File: src/rtl/barrel_shifter_pipe_pkg.sv
// Shared definitions for the pipelined barrel shifter: mode encodings and
// a helper that flags the reserved mode codes.
package barrel_shifter_pipe_pkg;

  localparam int MODE_W = 3;

  typedef enum logic [MODE_W-1:0] {
    MODE_SLL = 3'b000,
    MODE_SRL = 3'b001,
    MODE_SRA = 3'b010,
    MODE_ROL = 3'b011,
    MODE_ROR = 3'b100
  } mode_e;

  // Codes above ROR carry no shift meaning; the data is passed through untouched.
  function automatic logic is_reserved(input logic [MODE_W-1:0] mode);
    return (mode > 3'b100);
  endfunction

endpackage : barrel_shifter_pipe_pkg

File: src/rtl/barrel_shifter_pipe_shift_stage.sv
// One pipeline slice of the barrel shifter: a fixed shift by STEP (applied
// when the matching shift-amount bit is set) followed by a valid/ready
// register slice that carries data and all control with the item.
module shift_stage
  import barrel_shifter_pipe_pkg::*;
#(
  parameter int WIDTH = 32,
  parameter int TAG_W = 4,
  parameter int STEP  = 1,
  parameter int SHW   = $clog2(WIDTH)
) (
  input  logic              clk,
  input  logic              rst,
  // upstream side
  input  logic              up_valid,
  output logic              up_ready,
  input  logic [WIDTH-1:0]  up_data,
  input  logic [SHW-1:0]    up_shamt,
  input  logic [MODE_W-1:0] up_mode,
  input  logic [TAG_W-1:0]  up_tag,
  input  logic              up_err,
  // downstream side
  input  logic              dn_ready,
  output logic              dn_valid,
  output logic [WIDTH-1:0]  dn_data,
  output logic [SHW-1:0]    dn_shamt,
  output logic [MODE_W-1:0] dn_mode,
  output logic [TAG_W-1:0]  dn_tag,
  output logic              dn_err
);

  // Shift-amount bit that enables this stage.
  localparam int BIT = $clog2(STEP);

  logic              valid_q, valid_d;
  logic [WIDTH-1:0]  data_q,  data_d;
  logic [SHW-1:0]    shamt_q, shamt_d;
  logic [MODE_W-1:0] mode_q,  mode_d;
  logic [TAG_W-1:0]  tag_q,   tag_d;
  logic              err_q,   err_d;
  logic [WIDTH-1:0]  shifted_s;

  // The slice can take a new item when empty or when its item leaves this cycle.
  assign up_ready = !valid_q || dn_ready;

  // Fixed-distance shift; direction chosen by mode, suppressed for reserved modes.
  always_comb begin
    shifted_s = up_data;
    if (up_shamt[BIT] && !up_err) begin
      case (up_mode)
        MODE_SLL: shifted_s = up_data << STEP;
        MODE_SRL: shifted_s = up_data >> STEP;
        // The MSB is still the original sign: earlier stages keep it in place.
        MODE_SRA: shifted_s = $signed(up_data) >>> STEP;
        MODE_ROL: shifted_s = (up_data << STEP) | (up_data >> (WIDTH - STEP));
        MODE_ROR: shifted_s = (up_data >> STEP) | (up_data << (WIDTH - STEP));
        default:  shifted_s = up_data;
      endcase
    end else begin
      shifted_s = up_data;
    end
  end

  // Next-state of the register slice: valid follows upstream when ready,
  // payload is captured only on a real transfer so a held item never changes.
  always_comb begin
    valid_d = valid_q;
    data_d  = data_q;
    shamt_d = shamt_q;
    mode_d  = mode_q;
    tag_d   = tag_q;
    err_d   = err_q;
    if (up_ready) begin
      valid_d = up_valid;
    end else begin
      valid_d = valid_q;
    end
    if (up_ready && up_valid) begin
      data_d  = shifted_s;
      shamt_d = up_shamt;
      mode_d  = up_mode;
      tag_d   = up_tag;
      err_d   = up_err;
    end else begin
      data_d  = data_q;
      shamt_d = shamt_q;
      mode_d  = mode_q;
      tag_d   = tag_q;
      err_d   = err_q;
    end
  end

  // Slice registers; reset empties the slice and clears the payload.
  always_ff @(posedge clk) begin
    if (rst) begin
      valid_q <= 1'b0;
      data_q  <= '0;
      shamt_q <= '0;
      mode_q  <= '0;
      tag_q   <= '0;
      err_q   <= 1'b0;
    end else begin
      valid_q <= valid_d;
      data_q  <= data_d;
      shamt_q <= shamt_d;
      mode_q  <= mode_d;
      tag_q   <= tag_d;
      err_q   <= err_d;
    end
  end

  assign dn_valid = valid_q;
  assign dn_data  = data_q;
  assign dn_shamt = shamt_q;
  assign dn_mode  = mode_q;
  assign dn_tag   = tag_q;
  assign dn_err   = err_q;

endmodule : shift_stage

File: src/rtl/barrel_shifter_pipe.sv
// Fully pipelined barrel shifter: SHW chained shift_stage slices, stage k
// shifting by 2^k. One operation per clock, order preserving, with
// per-stage valid/ready so bubbles collapse under backpressure.
module barrel_shifter_pipe
  import barrel_shifter_pipe_pkg::*;
#(
  parameter int  WIDTH = 32,
  parameter int  TAG_W = 4,
  localparam int SHW   = $clog2(WIDTH)
) (
  input  logic              clk,
  input  logic              rst,
  input  logic              in_valid,
  output logic              in_ready,
  input  logic [WIDTH-1:0]  in_data,
  input  logic [SHW-1:0]    in_shamt,
  input  logic [MODE_W-1:0] in_mode,
  input  logic [TAG_W-1:0]  in_tag,
  output logic              out_valid,
  input  logic              out_ready,
  output logic [WIDTH-1:0]  out_data,
  output logic [TAG_W-1:0]  out_tag,
  output logic              out_err
);

  // Index k is the input of stage k; index SHW is the last stage's output.
  logic              valid_a [SHW+1];
  logic              rdy_a   [SHW+1];
  logic [WIDTH-1:0]  data_a  [SHW+1];
  logic [SHW-1:0]    shamt_a [SHW+1];
  logic [MODE_W-1:0] mode_a  [SHW+1];
  logic [TAG_W-1:0]  tag_a   [SHW+1];
  logic              err_a   [SHW+1];

  assign valid_a[0] = in_valid;
  assign data_a[0]  = in_data;
  assign shamt_a[0] = in_shamt;
  assign mode_a[0]  = in_mode;
  assign tag_a[0]   = in_tag;
  assign err_a[0]   = is_reserved(in_mode);

  assign rdy_a[SHW] = out_ready;
  assign in_ready   = rdy_a[0] & ~rst;

  for (genvar k = 0; k < SHW; k++) begin : g_stage
    shift_stage #(
      .WIDTH (WIDTH),
      .TAG_W (TAG_W),
      .STEP  (2**k),
      .SHW   (SHW)
    ) u_stage (
      .clk      (clk),
      .rst      (rst),
      .up_valid (valid_a[k]),
      .up_ready (rdy_a[k]),
      .up_data  (data_a[k]),
      .up_shamt (shamt_a[k]),
      .up_mode  (mode_a[k]),
      .up_tag   (tag_a[k]),
      .up_err   (err_a[k]),
      .dn_ready (rdy_a[k+1]),
      .dn_valid (valid_a[k+1]),
      .dn_data  (data_a[k+1]),
      .dn_shamt (shamt_a[k+1]),
      .dn_mode  (mode_a[k+1]),
      .dn_tag   (tag_a[k+1]),
      .dn_err   (err_a[k+1])
    );
  end

  // Outputs come straight from the last slice's registers.
  assign out_valid = valid_a[SHW];
  assign out_data  = data_a[SHW];
  assign out_tag   = tag_a[SHW];
  assign out_err   = err_a[SHW];

  // Shift amount and mode are spent once the last stage has acted.
  logic unused_ctl_s;
  assign unused_ctl_s = ^{shamt_a[SHW], mode_a[SHW]};

endmodule : barrel_shifter_pipe

File: config.mk
export PLATFORM = asap7
export DESIGN_NAME = barrel_shifter_pipe
export DESIGN_NICKNAME = d
export VERILOG_FILES = /design/src/rtl/barrel_shifter_pipe_pkg.sv /design/src/rtl/barrel_shifter_pipe_shift_stage.sv /design/src/rtl/barrel_shifter_pipe.sv
export SDC_FILE = /design/constraint.sdc
export NUM_CORES = 1
export LEC_CHECK = 0
export ABC_AREA = 1
export BUFFER_PORTS_ARGS = -buffer_cell BUFx2_ASAP7_75t_R
export CELL_PAD_IN_SITES_DETAIL_PLACEMENT = 2
export CELL_PAD_IN_SITES_GLOBAL_PLACEMENT = 2
export CORE_MARGIN = 0.5
export CORE_UTILIZATION = 36
export CORNER = TC
export CTS_CLUSTER_DIAMETER = 20
export CTS_CLUSTER_SIZE = 14
export DETAILED_ROUTE_END_ITERATION = 8
export PLACE_DENSITY_LB_ADDON = 0.1
export SLEW_MARGIN = 40
export SYNTH_ARGS = -nofsm -noshare
export SYNTH_HDL_FRONTEND = slang
export SYNTH_HIERARCHICAL = 1
export SYNTH_MINIMUM_KEEP_SIZE = 0
export SYNTH_SLANG_ARGS = --single-unit
File: constraint.sdc
# times in ps, capacitances in fF
create_clock -name clk -period 380 [get_ports clk]
set_input_delay 76 -clock clk [delete_from_list [all_inputs] [get_ports clk]]
set_output_delay 76 -clock clk [all_outputs]
set_load 1 [all_outputs]
**Word level (Yosys, flattened, before mapping)**

Index checks and enable logic that the tools add are counted.
Widths: inputs -> output; s select.

- Div/mod/pow operators: 0
- Equality and inequality tests: 20
- Reduce and logical (&&, ||, !) cells: 31
- $lt $le $gt $ge: 1
- Multipliers: 0
- Shifts and indexed selects: 0
- Multiplexer cells: 10
- Add/sub/neg operators: 0
- Bitwise logic cells: 11

Operators with widths:

| cell | number |
|---|---|
| $pmux 32 s5 | 4 |
| $mux 32 | 5 |
| $pmux 32 s4 | 1 |
| $or 24x32->32 | 1 |
| $or 28x32->32 | 1 |
| $or 30x32->32 | 1 |
| $or 31x32->32 | 1 |
| $or 32x1->32 | 1 |
| $or 32x16->32 | 1 |
| $or 32x2->32 | 1 |
| $or 32x4->32 | 1 |
| $or 32x8->32 | 1 |
| $eq 3x2->1 const B | 10 |
| $eq 3x1->1 const B | 5 |
| $eq 3x3->1 const B | 5 |
| $logic_not 3->1 | 5 |
| $logic_and 1x1->1 | 10 |
| $logic_not 1->1 | 10 |
| $logic_or 1x1->1 | 5 |
| $gt 3x3->1 const B | 1 |
| $reduce_or 2->1 | 1 |
| $and 1x1->1 | 1 |
| $not 1->1 | 1 |

- Bits of input ports: 48
- Memories: 0
- ROM bits: 0
- Output and inout bits: 39
- Word-level logic and storage cells: 101
- Bits in latches: 0
- RAM bits: 0
- Register bits: 222

**Longest topological paths before layout**

Gate-level depths: netlist of run 1.

- Depth after elaboration: 7
- Gate-level depth with buffers: 17
- Depth with buffers taken out: 14

**Cells and area by module**

Netlist of run 1, hierarchy kept.

By module, submodules not included:

| module | times used | cells each | area an instance (um^2) | sequential area each (um^2) |
|---|---|---|---|---|
| shift_stage (g_stage[2].u_stage) | 1 | 429 | 49.164 | 13.414 |
| shift_stage (g_stage[1].u_stage) | 1 | 433 | 48.639 | 13.414 |
| shift_stage (g_stage[0].u_stage) | 1 | 395 | 47.195 | 13.414 |
| shift_stage (g_stage[3].u_stage) | 1 | 402 | 46.102 | 13.414 |
| shift_stage (g_stage[4].u_stage) | 1 | 354 | 39.847 | 13.414 |
| barrel_shifter_pipe | 1 | 6 | 0.423 | 0.000 |

**Worst setup path after synthesis of run 1**

Ideal clock, no wire load.

- Path type: input -> register
- From: input port out_ready
- To: register g_stage[0].u_stage.data_q[0]
- Data required time: 358.5 ps
- Cell stages on the path: 17
- Buffers on the path: 3
- Library setup time: 21.5 ps
- Data arrival time: 394.4 ps
- Path slack: -35.9 ps
- Path through: INVx1 > NAND2x1 > NOR2x1 > INVx1 > NOR2x1 > INVx1 > BUFx2 > NOR2x1 > INVx2 > BUFx2 > NOR2x2 > INVx3 > NAND2x2 > BUFx3 > AOI21x1 > OAI21x1 > AOI21x1

RTL lines:

| element | line | source |
|---|---|---|
| start: declaration | barrel_shifter_pipe.sv:20 | `input logic out_ready,` |
| end signal: assignment | barrel_shifter_pipe_shift_stage.sv:104 | `data_q <= data_d;` |
| end: declaration | barrel_shifter_pipe_shift_stage.sv:36 | `logic [WIDTH-1:0] data_q, data_d;` |

==> flow_metrics.env, run 1 <==
export IMPL_outcome="finished with violations"
export IMPL_failed_checks="setup timing"
export IMPL_post_route_util_pct=38.01
export IMPL_cts_sinks=212
export IMPL_ios=87
export IMPL_period_needed_ps=390.4
export IMPL_powerDensity_nw_per_um2=7067
export IMPL_hold_path_class="in2reg"
export IMPL_arrival_ps=314
export IMPL_fin_hold_ws_ps=15.36
export IMPL_initial_utilization_pct=36.48
export IMPL_end_kind="primary output"
export IMPL_layout_common_cells="AOI21x1 (406), INVx1 (393), OAI21x1 (276)"
export IMPL_cts_htree_levels=1
export IMPL_switching_share_pct=31.17
export IMPL_cts_tree="done"
export IMPL_drc=0
export IMPL_period_share_pct=102.7
export IMPL_cts_buffers=19
export IMPL_stdcell_count=2145
export IMPL_io_buffers=86
export IMPL_die_h_um=25.81
export IMPL_rsz0062_at_grt="true"
export IMPL_fillerInstances=3811
export IMPL_maxCapViolations=0
export IMPL_drt_pass1_iterations=4
export IMPL_grt_pass1_vias=15450
export IMPL_crit_required_ps=304
export IMPL_drt_iter0_markers=197
export IMPL_cts_root_buf="BUFx8"
export IMPL_finalPower_w=0.001633
export IMPL_clk_latency_ps=87
export IMPL_grt_pass1_wl_um=8536
export IMPL_syn_area_um2=221.7
export IMPL_pwr_share_seq_pct=43.5
export IMPL_die_area_um2=666.3
export IMPL_grt_use_total_pct=9.967
export IMPL_grt_overflow_total=0
export IMPL_setup_violations=1
export IMPL_wl_um=5473
export IMPL_synth_area_per_cell_um2=0.1138
export IMPL_dr_wl_m4_um=141
export IMPL_wl_per_cell_um=2.552
export IMPL_nets=2012
export IMPL_hold_viol=0
export IMPL_clockBufferDepth=3
export IMPL_cellLeakagePower_nw=203.1
export IMPL_fmaxAchievable_mhz=2562
export IMPL_final_max_slew_viol_count=0
export IMPL_setup_ws_ps=-10.39
export IMPL_finClkSkew_ps=7.967
export IMPL_drtAntennaViolNets=0
export IMPL_startpoint_type="register"
export IMPL_core_area_um2=607.7
export IMPL_relSlewSlack_pct=44.02
export IMPL_holdBufCountCts=0
export IMPL_synthCells=1947
export IMPL_gp_congestion=0.5599
export IMPL_via_per_inst=7.161
export IMPL_path_clk_slew_ps=13
export IMPL_p_int_w=0.001124
export IMPL_setup_worst_path_class="reg2out"
export IMPL_grt_max_degree=65
export IMPL_ir_drop_mv=2.822
export IMPL_dp_cells=2116
export IMPL_insertedDiodeCount=0
export IMPL_crit_fanout=2
export IMPL_wl_m3_um=3032
export IMPL_layout_drive_gt1_share_pct=16.56
export IMPL_area_growth_pct=4.210
export IMPL_p_sw_w=0.0005088
export IMPL_worst_slew_pin_slew_ps=179.1
export IMPL_row_count=91
export IMPL_layout_commonest_cell="AOI21x1"
export IMPL_r2r_slack_ps=35
export IMPL_yosysWarnings=37
export IMPL_die_w_um=25.81
export IMPL_synth_nets=1995
export IMPL_clkPwrFrac_pct=35.0
export IMPL_combPwrFrac_pct=21.5
export IMPL_vias=15360
export IMPL_dpl_hpwl_um=4125
export IMPL_wl_m2_um=2191
==> state kept, by name, indices dropped and copies added (netlist names) <==
name and count:
g_stage.u_stage/dn_tag 20, g_stage.u_stage/dn_err 5, g_stage.u_stage/dn_mode 12, g_stage.u_stage/dn_shamt 10, g_stage.u_stage/dn_data 160, g_stage.u_stage/dn_valid 5
==> layer usage <==
metal | track usage, % | part of all wire [%] | vias up
M1 | - | - | 6232
M7 | 0 | 0 | -
M4 | 1.153 | 2.6 | 99
M6 | 0 | 0 | 0
M2 | 21.83 | 40 | 8696
M5 | 1.393 | 2.0 | 0
M3 | 23.22 | 55 | 333
==> worst max-delay path: stages, from the launching register on <==
cell	delay, ps
DFFHQNx1	53
INVx2	13
NAND2x2	13
NOR2x1	15
INVx2	13
NOR2x1	15
INVx2	13
NOR2x1	15
INVx2	16
NOR2x2	14
INVx3	11
INVx2	8
NOR2x1	10
BUFx3	19
==> power groups by stage <==
stage / sequential [W] / clock (W) / combinational [W]
CTS: 0.000711 / 0.000583 / 0.000354
detailed placement: 0.000728 / 0 / 0.000353
global placement: 0.000728 / 0 / 0.000351
floorplan: 0.000727 / 0 / 0.000319
global route: 0.000710 / 0.000605 / 0.000371
finish: 0.000710 / 0.000571 / 0.000351
==> through the flow <==
stage | setup slack [ps] | TNS, ps | instance area [µm²]
2_1_floorplan | 0.4960 | 0 | 222.0
3_3_place_gp | 13.38 | 0 | 223.9
3_5_place_dp | 10.52 | 0 | 223.9
4_1_cts | -21.57 | -21.57 | 230.3
5_1_grt | -29.42 | -29.42 | 231.0
6_report | -10.39 | -10.39 | 231.0
==> cell type report <==
class	instances	area, µm²	area share [%]
clock buffers	19	5.657	2.449
clock inverters	1	0.3499	0.1515
inverters	413	18.47	7.997
multi-input cells	1169	125.9	54.51
flip-flops and latches	212	61.82	26.76
well taps	182	5.307	2.298
repair buffers	149	13.47	5.832
==> final timing paths <==
check | cells after the start | startpoint | to
setup / recovery | 13 | g_stage[4].u_stage/dn_valid | in_ready
hold / removal | 3 | in_data[31] | g_stage[0].u_stage/dn_data[31]
setup reg to reg | 16 | g_stage[4].u_stage/dn_valid | g_stage[0].u_stage/dn_data[0]
hold reg to reg | 2 | g_stage[1].u_stage/dn_shamt[3] | g_stage[2].u_stage/dn_shamt[3]
==> timing repair <==
| action | CTS | global route |
|---|---|---|
| pin swaps | 2 | 1 |
| setup buffers | 4 | 1 |
| endpoints found under the setup margin | 1 | 1 |
| resized for setup | 3 | 0 |
Power figures use the tool's default switching activity.
==> run 2: changes to the inputs <==
--- a/config.mk
+++ b/config.mk
@@ -10,8 +10,9 @@
 export CELL_PAD_IN_SITES_DETAIL_PLACEMENT = 2
 export CELL_PAD_IN_SITES_GLOBAL_PLACEMENT = 2
 export CORE_MARGIN = 0.5
-export CORE_UTILIZATION = 36
+export CORE_UTILIZATION = 37
 export CORNER = TC
+export CTS_BUF_LIST = BUFx2_ASAP7_75t_R BUFx4_ASAP7_75t_R BUFx8_ASAP7_75t_R
 export CTS_CLUSTER_DIAMETER = 20
 export CTS_CLUSTER_SIZE = 14
 export DETAILED_ROUTE_END_ITERATION = 8
==> flow_metrics.env, run 2 (synthesis gave the netlist of run 1 again) <==
export IMPL_final_max_slew_viol_count=0
export IMPL_finalPower_w=0.001457
export IMPL_powerDensity_nw_per_um2=6345
export IMPL_layout_commonest_cell="AOI21x1"
export IMPL_dpl_hpwl_um=4070
export IMPL_setup_violations=1
export IMPL_worst_slew_pin_slew_ps=175.4
export IMPL_crit_required_ps=304
export IMPL_setup_ws_ps=-9.050
export IMPL_startpoint_type="register"
export IMPL_highest_layer="M5"
export IMPL_drt_pass1_iterations=4
export IMPL_drc=0
export IMPL_hold_viol=0
export IMPL_layout_common_cells="AOI21x1 (406), INVx1 (393), OAI21x1 (276)"
export IMPL_arrival_ps=313
export IMPL_rsz0062_at_grt="true"
export IMPL_largest_register_ffs=160
export IMPL_slowest_delay_ps=55
export IMPL_wl_per_cell_um=2.534
export IMPL_nets=2019
export IMPL_grt_pass1_vias=15340
export IMPL_finClkSkew_ps=5.616
export IMPL_switching_share_pct=33.05
export IMPL_cts_htree_levels=1
export IMPL_grt_pass1_wl_um=8530
export IMPL_place_ws_ps=14.39
export IMPL_finish_instance_area_um2=229.6
export IMPL_area_growth_pct=3.565
export IMPL_grt_max_degree=65
export IMPL_clockBufferDepth=3
export IMPL_wl_m2_um=2163
export IMPL_cts_root_buf="BUFx8"
export IMPL_cpLargestDelayFamily="buffers and inverters"
export IMPL_grt_use_total_pct=10.31
export IMPL_initial_utilization_pct=37.37
export IMPL_dr_wl_m4_um=128
export IMPL_maxCapViolations=0
export IMPL_io_buffers=86
export IMPL_cellLeakagePower_nw=200.2
export IMPL_failed_checks="setup timing"
export IMPL_end_kind="primary output"
export IMPL_via_per_inst=7.091
export IMPL_die_h_um=25.48
export IMPL_clk_latency_ps=82
export IMPL_p_sw_w=0.0004813
export IMPL_period_needed_ps=389.1
export IMPL_cts_sinks=212
export IMPL_insertedDiodeCount=0
export IMPL_gp_congestion=0.5519
export IMPL_layout_drive_gt1_share_pct=16.85
export IMPL_dpl_cell_area_um2=224.0
export IMPL_period_share_pct=102.4
export IMPL_holdBufCountCts=0
export IMPL_die_area_um2=649.0
export IMPL_ir_drop_mv=2.077
export IMPL_path_buf_inv=7
export IMPL_path_clk_slew_ps=20
export IMPL_combPwrFrac_pct=24.2
export IMPL_drtAntennaViolNets=0
export IMPL_relSlewSlack_pct=45.20
export IMPL_drt_iter0_markers=177
export IMPL_p_int_w=0.0009751
export IMPL_outcome="finished with violations"
export IMPL_cts_tree="done"
export IMPL_vias=15250
export IMPL_path_cells="INVx2, NAND2x2, NOR2x1, INVx2, NOR2x1, INVx2, NOR2x1, INVx2, NOR2x2, INVx3, INVx2, NOR2x1, BUFx3"
export IMPL_setup_worst_path_class="reg2out"
export IMPL_clkPwrFrac_pct=27.5
export IMPL_die_w_um=25.48
export IMPL_path_common_cell="INVx2"
export IMPL_crit_fanout=2
export IMPL_fmaxAchievable_mhz=2570
export IMPL_grt_overflow_total=0
export IMPL_pwr_share_seq_pct=48.3
export IMPL_crit_path_top_delay_cell="DFFHQNx1"
export IMPL_row_count=90
export IMPL_ios=87
export IMPL_wl_m3_um=3057
export IMPL_core_area_um2=593.1
export IMPL_hold_path_class="in2reg"
export IMPL_wl_um=5448
export IMPL_cts_buffers=19
[run 2: cell count changes in the layout (fill, tap and decap cells not counted), sizes merged]
| cell | previous run | this run |
|---|---|---|
| BUF | 168 | 175 |
[run 2: final cells by class]
cell class | instances | area (µm²)
Fill cell | 3751 | 363.6
Multi-Input combinational cell | 1169 | 125.9
Sequential cell | 212 | 61.82
Inverter | 413 | 18.47
Clock buffer | 19 | 3.324
Timing Repair Buffer | 156 | 14.43
Clock inverter | 1 | 0.3499
Tap cell | 180 | 5.249
[run 2: tightest hold or removal path, cell delays in order]
cell and delay (ps):
BUFx2 18, AOI21x1 12, AOI21x1 9
[run 2: path summary, 6_finish.rpt]
path	startpoint	slack [ps]	to	depth (start not counted)
setup / recovery	g_stage[4].u_stage/dn_valid	-9	in_ready	13
hold / removal	in_data[31]	20	g_stage[0].u_stage/dn_data[31]	3
setup reg to reg	g_stage[4].u_stage/dn_valid	23	g_stage[0].u_stage/dn_data[16]	17
hold reg to reg	g_stage[1].u_stage/dn_tag[3]	64	g_stage[2].u_stage/dn_tag[3]	2
[run 2: layer usage]
metal	vias to the layer above	track usage, %
M1	6247	-
M2	8604	22.38
M3	295	24.20
M4	99	1.207
M5	0	1.364
M6	0	0
M7	-	0
[run 2: per-stage QoR]
stage               utilization [%]  hold WS (ps)  cells  TNS [ps]
floorplan                         -         64.32   1947         0
global placement              37.77         66.15   2117         0
detailed placement            37.77         66.51   2117         0
CTS                           38.46         14.55   2141    -13.28
global route                  38.70         14.84   2150    -26.37
finish                        38.70         19.69   2150    -9.050
[run 2: power groups by stage]
stage	Combinational [W]	Sequential (W)	Clock (W)
2_1_floorplan	0.000319	0.000727	0
3_3_place_gp	0.000351	0.000728	0
3_5_place_dp	0.000353	0.000728	0
4_1_cts	0.000354	0.000703	0.000413
5_1_grt	0.000373	0.000703	0.000433
6_report	0.000352	0.000703	0.000401
[run 2: repair_timing]
item,4_1_cts,5_1_grt
setup endpoints to repair,1,1
setup buffers,4,3
pin swaps,2,1
resized for setup,3,1
==> run 3: changes to the inputs <==
--- a/config.mk
+++ b/config.mk
@@ -5,7 +5,6 @@
 export SDC_FILE = /design/constraint.sdc
 export NUM_CORES = 1
 export LEC_CHECK = 0
-export ABC_AREA = 1
 export BUFFER_PORTS_ARGS = -buffer_cell BUFx2_ASAP7_75t_R
 export CELL_PAD_IN_SITES_DETAIL_PLACEMENT = 2
 export CELL_PAD_IN_SITES_GLOBAL_PLACEMENT = 2
==> flow_metrics.env, run 3 <==
export IMPL_outcome="finished with violations"
export IMPL_failed_checks="setup timing"
export IMPL_insertedDiodeCount=0
export IMPL_crit_required_ps=304
export IMPL_hold_viol=0
export IMPL_dpl_hpwl_um=3015
export IMPL_finClkSkew_ps=4.594
export IMPL_gp_congestion=0.5415
export IMPL_via_per_inst=7.696
export IMPL_synth_nets=1430
export IMPL_synthCells=1382
export IMPL_ir_drop_mv=3.174
export IMPL_layout_common_cells="INVx1 (249), DFFHQNx1 (212), OR2x2 (148)"
export IMPL_rsz0062_at_grt="true"
export IMPL_finish_instance_area_um2=176.6
export IMPL_drt_pass1_iterations=4
export IMPL_setup_worst_path_class="reg2out"
export IMPL_cts_sinks=212
export IMPL_path_clk_slew_ps=18
export IMPL_startpoint_type="register"
export IMPL_layout_commonest_cell="INVx1"
export IMPL_nets=1447
export IMPL_relSlewSlack_pct=53.04
export IMPL_powerDensity_nw_per_um2=7685
export IMPL_grt_max_degree=42
export IMPL_vias=11980
export IMPL_area_growth_pct=3.619
export IMPL_worst_slew_pin_slew_ps=150.3
export IMPL_setup_violations=1
export IMPL_place_ws_ps=9.852
export IMPL_ios=87
export IMPL_path_cells="OR2x2, OR2x2, OR2x2, OR2x6, OR2x6, AND2x4, BUFx6f"
export IMPL_dp_cells=1532
export IMPL_layout_drive_gt1_share_pct=32.69
export IMPL_path_buf_inv=1
export IMPL_crit_path_top_delay_cell="DFFHQNx1"
export IMPL_slowest_delay_ps=54
export IMPL_hold_path_class="in2reg"
export IMPL_arrival_ps=308
export IMPL_maxCapViolations=0
export IMPL_yosysWarnings=37
export IMPL_final_max_slew_viol_count=0
export IMPL_fillerInstances=2754
export IMPL_die_h_um=22.46
export IMPL_wl_per_cell_um=2.635
export IMPL_fin_hold_ws_ps=21.32
export IMPL_row_count=79
export IMPL_wl_um=4100
export IMPL_core_area_um2=456.1
export IMPL_cts_htree_levels=1
export IMPL_die_w_um=22.46
export IMPL_clockBufferDepth=3
export IMPL_fin_setup_tns_ps=-3.740
export IMPL_drc=0
export IMPL_grt_pass1_wl_um=6402
export IMPL_grt_use_total_pct=9.712
export IMPL_largest_register_ffs=160
export IMPL_syn_area_um2=170.4
export IMPL_cpLargestDelayFamily="simple AND/OR/NAND/NOR gates"
export IMPL_fmaxAchievable_mhz=2606
export IMPL_initial_utilization_pct=37.36
export IMPL_io_buffers=86
export IMPL_grt_overflow_total=0
export IMPL_grt_pass1_vias=11910
export IMPL_die_area_um2=504.5
export IMPL_clk_latency_ps=81
export IMPL_path_common_cell="OR2x2"
export IMPL_stdcell_count=1556
export IMPL_cts_tree="done"
export IMPL_cts_buffers=19
export IMPL_period_needed_ps=383.7
export IMPL_drtAntennaViolNets=0
export IMPL_cts_root_buf="BUFx8"
export IMPL_cellLeakagePower_nw=158.5
export IMPL_setup_ws_ps=-3.740
export IMPL_crit_fanout=2
export IMPL_synth_area_per_cell_um2=0.1233
export IMPL_end_kind="primary output"
export IMPL_drt_iter0_markers=281
export IMPL_dpl_cell_area_um2=172.3
export IMPL_period_share_pct=101.0
==> run 3: layout make-up <==
type	count	area [µm²]	area share (%)
Clock inverter	1	0.3499	0.1982
Tap cell	158	4.607	2.609
Clock buffer	19	3.324	1.882
Multi-Input combinational cell	799	86.37	48.91
Inverter	250	10.95	6.200
Sequential cell	212	61.82	35.01
Timing Repair Buffer	117	9.171	5.193
==> run 3: what timing repair did <==
action | 4_1_cts | 5_1_grt
pin swaps | 3 | 2
setup buffers | 3 | 1
resized for setup | 4 | 0
endpoints found under the setup margin | 1 | 1
cloned | 0 | 0
hold buffers | 0 | 0
==> run 3: through the flow <==
step           utilization (%)  total power [W]
2_1_floorplan                -        0.0009616
3_3_place_gp             37.78        0.0009873
3_5_place_dp             37.78        0.0009900
4_1_cts                  38.70         0.001370
5_1_grt                  38.72         0.001404
6_report                 38.72         0.001357
==> run 3: worst register-to-register path, stage by stage, from the launching register on <==
cell      delay [ps]
DFFHQNx1          54
OR2x2             30
OR2x2             25
OR2x2             27
OR2x6             29
BUFx3             24
OAI21x1           26
BUFx3             36
NOR2x1            18
NAND2x1           12
AO21x1            20
AND4x1            31
==> run 3: layer usage <==
layer | part of all wire (%) | wire [µm] | global-route usage [%]
M2 | 43 | 1747 | 22.06
M5 | 1.5 | 60 | 1.367
M7 | 0 | 0 | 0
M4 | 3.6 | 147 | 1.482
M3 | 52 | 2144 | 21.79
M6 | 0 | 0 | 0
==> run 3: where the power goes <==
part           internal [W]  total [W]  switching [W]
clock network      0.000175   0.000393       0.000218
registers          0.000697   0.000706     0.00000844
logic              0.000120   0.000258       0.000138
==> run 3: final timing paths <==
kind | startpoint | endpoint | slack, ps | depth (start not counted)
setup reg to reg | g_stage[4].u_stage/dn_valid | g_stage[0].u_stage/dn_data[0] | 34 | 11
hold / removal | in_valid | g_stage[0].u_stage/dn_valid | 21 | 3
hold reg to reg | g_stage[3].u_stage/dn_data[31] | g_stage[3].u_stage/dn_data[31] | 58 | 1
setup / recovery | g_stage[4].u_stage/dn_valid | in_ready | -4 | 7
